==> src/rtl/button_frontend.sv <==
// Push-button conditioner: synchronizes and debounces eight raw inputs, emits one-cycle
// press pulses with auto-repeat on bits 0-2, and cycles the clock/timer mode registers.
module button_frontend #(
    parameter int M_FREQ      = 20000000,
    parameter int DEBOUNCE_MS = 10,
    parameter int HOLD_MS     = 600,
    parameter int REPEAT_MS   = 200
) (
    input  logic       mclk,
    input  logic       rst_n,
    input  logic [5:0] pButton,
    input  logic       pMode,
    input  logic       pTimer,
    output logic [5:0] vButton,
    output logic [1:0] clk_mode,
    output logic [1:0] timer_mode,
    output logic [5:0] dbg_rpt_state
);

    // Products are formed in 64 bits so large M_FREQ values cannot overflow.
    localparam longint DB_PROD  = longint'(M_FREQ) * longint'(DEBOUNCE_MS) / 1000;
    localparam longint HLD_PROD = longint'(M_FREQ) * longint'(HOLD_MS) / 1000;
    localparam longint RPT_PROD = longint'(M_FREQ) * longint'(REPEAT_MS) / 1000;

    localparam logic [31:0] DB_CYCLES     = (DB_PROD  < 1) ? 32'd1 : 32'(DB_PROD);
    localparam logic [31:0] HOLD_CYCLES   = (HLD_PROD < 1) ? 32'd1 : 32'(HLD_PROD);
    localparam logic [31:0] REPEAT_CYCLES = (RPT_PROD < 1) ? 32'd1 : 32'(RPT_PROD);

    localparam logic [31:0] DB_LAST  = DB_CYCLES - 32'd1;
    localparam logic [31:0] HLD_LAST = HOLD_CYCLES - 32'd1;
    localparam logic [31:0] RPT_LAST = REPEAT_CYCLES - 32'd1;

    typedef enum logic [1:0] {
        RPT_IDLE   = 2'd0,
        RPT_HOLD   = 2'd1,
        RPT_REPEAT = 2'd2
    } rpt_state_e;

    // Channel order: [5:0] pButton, [6] pMode, [7] pTimer.
    logic [7:0]       raw;
    logic [7:0]       sync1_q, sync1_d;
    logic [7:0]       sync2_q, sync2_d;
    logic [7:0]       lvl_q, lvl_d;
    logic [7:0][31:0] dcnt_q, dcnt_d;
    logic [2:0][31:0] rcnt_q, rcnt_d;
    rpt_state_e       state_q [3];
    rpt_state_e       state_d [3];
    logic [7:0]       press;
    logic [2:0]       fall;
    logic [2:0]       rpt_pulse;
    logic [5:0]       vbutton_q, vbutton_d;
    logic             mode_press_q, mode_press_d;
    logic             timer_press_q, timer_press_d;
    logic [1:0]       clk_mode_q, clk_mode_d;
    logic [1:0]       timer_mode_q, timer_mode_d;

    always_comb begin
        raw     = {pTimer, pMode, pButton};
        sync1_d = raw;
        sync2_d = sync1_q;
        lvl_d   = lvl_q;
        dcnt_d  = '0;
        for (int i = 0; i < 8; i++) begin
            if (sync2_q[i] != lvl_q[i]) begin
                if (dcnt_q[i] == DB_LAST) begin
                    lvl_d[i] = ~lvl_q[i];
                end else begin
                    dcnt_d[i] = dcnt_q[i] + 32'd1;
                end
            end
        end
        press = lvl_d & ~lvl_q;
        fall  = lvl_q[2:0] & ~lvl_d[2:0];
    end

    // Release wins over a repeat pulse that would land on the same edge.
    always_comb begin
        rcnt_d    = rcnt_q;
        rpt_pulse = '0;
        for (int i = 0; i < 3; i++) begin
            state_d[i] = state_q[i];
            if (fall[i]) begin
                state_d[i] = RPT_IDLE;
                rcnt_d[i]  = '0;
            end else begin
                case (state_q[i])
                    RPT_IDLE: begin
                        if (press[i]) begin
                            state_d[i] = RPT_HOLD;
                            rcnt_d[i]  = '0;
                        end
                    end
                    RPT_HOLD: begin
                        if (rcnt_q[i] == HLD_LAST) begin
                            rpt_pulse[i] = 1'b1;
                            rcnt_d[i]    = '0;
                            state_d[i]   = RPT_REPEAT;
                        end else begin
                            rcnt_d[i] = rcnt_q[i] + 32'd1;
                        end
                    end
                    RPT_REPEAT: begin
                        if (rcnt_q[i] == RPT_LAST) begin
                            rpt_pulse[i] = 1'b1;
                            rcnt_d[i]    = '0;
                        end else begin
                            rcnt_d[i] = rcnt_q[i] + 32'd1;
                        end
                    end
                    default: begin
                        state_d[i] = RPT_IDLE;
                        rcnt_d[i]  = '0;
                    end
                endcase
            end
        end
    end

    // Mode registers act on the registered press, one cycle after lvl rises.
    always_comb begin
        vbutton_d     = press[5:0] | {3'b000, rpt_pulse};
        mode_press_d  = press[6];
        timer_press_d = press[7];
        clk_mode_d    = clk_mode_q;
        timer_mode_d  = timer_mode_q;
        if (mode_press_q && (timer_mode_q == 2'd0)) begin
            clk_mode_d = clk_mode_q + 2'd1;
        end else if (timer_press_q && (clk_mode_q == 2'd0)) begin
            timer_mode_d = (timer_mode_q == 2'd2) ? 2'd0 : timer_mode_q + 2'd1;
        end
    end

    always_ff @(posedge mclk or negedge rst_n) begin
        if (!rst_n) begin
            sync1_q       <= '0;
            sync2_q       <= '0;
            lvl_q         <= '0;
            dcnt_q        <= '0;
            rcnt_q        <= '0;
            for (int i = 0; i < 3; i++) begin
                state_q[i] <= RPT_IDLE;
            end
            vbutton_q     <= '0;
            mode_press_q  <= 1'b0;
            timer_press_q <= 1'b0;
            clk_mode_q    <= '0;
            timer_mode_q  <= '0;
        end else begin
            sync1_q       <= sync1_d;
            sync2_q       <= sync2_d;
            lvl_q         <= lvl_d;
            dcnt_q        <= dcnt_d;
            rcnt_q        <= rcnt_d;
            for (int i = 0; i < 3; i++) begin
                state_q[i] <= state_d[i];
            end
            vbutton_q     <= vbutton_d;
            mode_press_q  <= mode_press_d;
            timer_press_q <= timer_press_d;
            clk_mode_q    <= clk_mode_d;
            timer_mode_q  <= timer_mode_d;
        end
    end

    assign vButton       = vbutton_q;
    assign clk_mode      = clk_mode_q;
    assign timer_mode    = timer_mode_q;
    assign dbg_rpt_state = {state_q[2], state_q[1], state_q[0]};

endmodule

==> config.mk <==
export PLATFORM = asap7
export DESIGN_NAME = button_frontend
export DESIGN_NICKNAME = d
export VERILOG_FILES = /design/src/rtl/button_frontend.sv
export SDC_FILE = /design/constraint.sdc
export NUM_CORES = 1
export LEC_CHECK = 0
export BUFFER_PORTS_ARGS = -buffer_cell BUFx2_ASAP7_75t_R
export CAP_MARGIN = 5
export CORE_MARGIN = 1
export CORE_UTILIZATION = 55
export CORNER = TC
export DETAILED_ROUTE_END_ITERATION = 10
export PLACE_DENSITY = 0.73
export SLEW_MARGIN = 15
export SYNTH_ARGS = -nofsm -noshare
export SYNTH_HDL_FRONTEND = slang
export SYNTH_SLANG_ARGS = --single-unit
==> constraint.sdc <==
# times in ps, capacitances in fF
create_clock -name mclk -period 540 [get_ports mclk]
set_input_delay 108 -clock mclk [delete_from_list [all_inputs] [get_ports mclk]]
set_output_delay 108 -clock mclk [all_outputs]
set_load 0.5 [all_outputs]
Word-level counts from Yosys, hierarchy flattened
Cells that the tools add are included.
- add/subtract/negate cells: 13
- eq/ne operators: 38
- multiplexer cells: 72
- bitwise operators: 14
- reduce and logical (&&, ||, !) cells: 11
- operator list (kind ; number):
    $mux 32 ; 28
    $add 32x1->32 const B ; 11
    $pmux 32 s3 ; 3
    $eq 32x18->1 const B ; 8
    $eq 32x22->1 const B ; 3
    $eq 32x24->1 const B ; 3
    $mux 1 ; 25
    $mux 2 ; 10
    $ne 3x3->1 const B ; 6
    $pmux 2 s3 ; 3
    $logic_not 2->1 ; 5
    $not 1->1 ; 9
    $reduce_and 3->1 ; 3
    $and 8x8->8 ; 1
    $eq 2x2->1 const B ; 4
    $ne 1x1->1 ; 8
    $not 8->8 ; 1
    $eq 2x1->1 const B ; 3
    $ne 2x2->1 const B ; 3
    $or 6x3->6 ; 1
    $pmux 1 s2 ; 3
    $add 2x1->2 const B ; 2
    $and 3x3->3 ; 1
    $not 3->3 ; 1
    2 further kinds ; 3
- bits in registers: 394
- input bits: 10
- word-level logic and storage cells: 170

Longest topological paths before layout
- depth in word-level cells: 7
- depth in mapped cells: 9
- depth with buffers taken out: 7

Least setup slack after synthesis
OpenSTA, ideal clock, no wires.
- path type: reg2reg
- start point: register dcnt_q[32] (netlist name)
- end point: register dcnt_q[59] (netlist name)
- setup time: 19.6 ps
- arrival time: 410.4 ps
- data required time: 520.4 ps
- setup slack: 110.0 ps
- cell stages (with the launch flop): 9
- buffers on the path: 1
- clock period less this slack: 430.0 ps
- cell sequence: DFFASRHQNx1 -> OR5x1 -> OR5x1 -> OR4x1 -> OR4x1 -> BUFx6f -> OR4x1 -> NAND2x1 -> OA211x2
- RTL lines (element ; line ; RTL):
    from (decl) ; 44 ; logic [7:0][31:0] dcnt_q, dcnt_d;
    from (signal assigned) ; 152 ; dcnt_q <= dcnt_d;

==> results.yml <==
global_route:
  track_usage: 0.0900
  grt_remaining_overflow: 0
  grt_pass1_wl_microns: 7800
  grt_max_degree: 95
  grt_pass1_vias: 17000
synth:
  synth_top_area_cell: "DFFASRHQNx1"
  ys.flop_type: "DFFASRHQNx1"
  synth_top_area_frac: 0.523
  synth.area.top_cells: "DFFASRHQNx1, AND3x1, NAND2x1"
  yosys_warnings: 1
  async_flop_share: 1.00
  yosysSeqAreaShare: 0.523
  synth.distinct_cells: 26
  syn_inst: 1824
  syn_area_sq_um: 286
  ys_ff_latch: 394
  avgSynthCellArea_sq_um: 0.157
outcome:
  status: "finished, final reports clean"
timing:
  fin_ws_ps: 59.5
  hold_violations: 0
  setup_viol: 0
  timing.final.crit_share: 0.890
  worst_pin_slew_ps: 225
  fin_crit_ps: 480
  slew_viol_final: 0
  relSlewSlack: 0.298
  fin_worst_skew_ps: 10.5
  finalSetupTns_ps: 0
  rsz0062_at_grt: "no"
  fmax_ghz: 2.08
die:
  core-area_sq_um: 516
  die_y_microns: 24.8
  num_io_pins: 26
  die-area_sq_um: 615
  start_util: 0.554
  die_x_microns: 24.8
  row_count: 84
final_layout:
  fillers: 2633
  drive_gt1_frac: 0.173
  nets: 2243
  syn2layout_area_growth_pct: 11.0
  antenna_cells: 0
  final_cell_mix: "DFFASRHQNx1, TIEHIx1, AND3x1, NAND2x1, OR3x1"
  multi_input_area_sq_um: 129
  seq_area_sq_um: 149
  final_cells: 2417
  final_util: 0.615
route:
  drc_errors: 0
  detail-route-antenna-nets: 0
  wl_per_cell_microns: 1.92
  first_pass_iters: 4
  avgViaCountPerCell: 7.69
  vias: 18600
  wirelength_microns: 4640
  drt_iter0_drc: 429
clock_network:
  cts_buffer_depth: 3
  numCtsBuffers: 23
  cts.repair.resized: 0
  cts_tree: "built"
  cts_setup_buffers: 0
  cts_max_level: 1
  clkTransAtPathRegs_ps: 17
  cts_root_buf: "BUFx8"
  clk_latency_ps: 95
  hold_buffers: 0
  cts_sinks: 394
setup_path:
  start_kind: "flop"
  rr_endpoint: "dcnt_q[61]"
  arrival_ps: 554
  regToRegStartpoint: "dcnt_q[32]"
  crit_fanout: 11
  startpoint: "dcnt_q[32]"
  cp.required_ps: 613
  crit_path_end_kind: "flop"
  r2r_slack_ps: 60
  ff2ff_path_depth: 7
  path_class: "reg2reg"
power_and_ir_drop:
  switching_share: 0.296
  ir_drop_mv: 2.40
  power_frac_comb: 0.053
  internal_power_mw: 0.848
  power_frac_seq: 0.409
  p_switching_mw: 0.357
  total_power_mw: 1.21
  p_leak_nw: 223
  clkPwrFrac: 0.538
  powerDensity_nw_per_um2: 3800
placed_design:
  dp.cells: 2376
  preCtsSetupSlack_ps: 69.0
  portBuffers: 25
  place_hpwl_microns: 3140
  gp_congestion: 0.551
job:
  cap_viol_max_count: 0
min_path:
  hold_path_depth: 1
  min_path_type: "in2reg"
  min_from: "pTimer"
  hold_end: "sync1_q[7]"
worst max-delay path by stage:
stage	to	slack, ps	depth (start not counted)
floorplan	dcnt_q[59]	110	8
global placement	dcnt_q[61]	76	7
detailed placement	dcnt_q[61]	69	7
CTS	dcnt_q[61]	65	7
global route	dcnt_q[61]	52	7
finish	dcnt_q[61]	60	7
routing by layer:
layer	GRT usage	wire [microns]	vias to the layer above
M1	-	-	6905
M2	0.221	1830	10800
M3	0.193	2440	836
M4	0.0125	313	56
M5	0.0122	63	0
M6	0	0	0
M7	0	0	-
through the flow:
step,area (sq um),hold WS [ps]
after floorplan,303,46.6
after global placement,308,46.9
after detailed placement,308,47.6
after CTS,317,7.82
after global routing,317,5.33
final,317,13.8
area by class of cell:
class,instances,area share
flip-flops and latches,394,0.471
multi-input cells,1292,0.407
tie cells,394,0.0543
clock buffers,35,0.0282
well taps,168,0.0154
inverters,93,0.0128
repair buffers,35,0.00993
clock inverters,6,0.00165
state kept, by name, summed over array words and instances, names as in the netlist:
signal         cells
dcnt_q           256
lvl_q              8
clk_mode           2
sync1_q            8
timer_mode         2
rcnt_q            96
mode_press_q       1
dbg_rpt_state      6
timer_press_q      1
sync2_q            8
vButton            6
cells in the mapped netlist (16+ instances only):
cell         count
DFFASRHQNx1    394
AND3x1         262
NAND2x1        191
OR3x1          144
OAI21x1        104
INVx1           93
AND2x2          91
OR2x2           85
OR4x1           80
XOR2x2          72
AND4x1          59
BUFx2           43
AND5x1          37
OR5x1           37
OA211x2         33
NOR2x1          27
OA21x2          16
logic make-up after synthesis:
logic type / after synthesis / share of synthesized area
AO/OA/AOI/OAI: 181 / 0.0717
XOR/XNOR: 87 / 0.0488
buffers and inverters: 137 / 0.0257
flip-flops: 394 / 0.523
other: 1 / 0.000153
AND/OR/NAND/NOR: 1024 / 0.331
critical path, cell delays in order (launching register included):
cell	delay, ps
DFFASRHQNx1	79
OR5x1	74
OR5x1	69
OR4x1	56
OR4x1	73
OR3x1	50
XOR2x2	38
AND2x2	19
power groups by stage:
stage,sequential (mW),combinational (mW),clock [mW]
after global placement,0.506,0.0623,0
after global routing,0.493,0.0687,0.683
final,0.493,0.0636,0.649
after detailed placement,0.506,0.0627,0
after floorplan,0.505,0.0418,0
after CTS,0.494,0.0629,0.657
No activity file was read; power rests on OpenSTA's default activity.
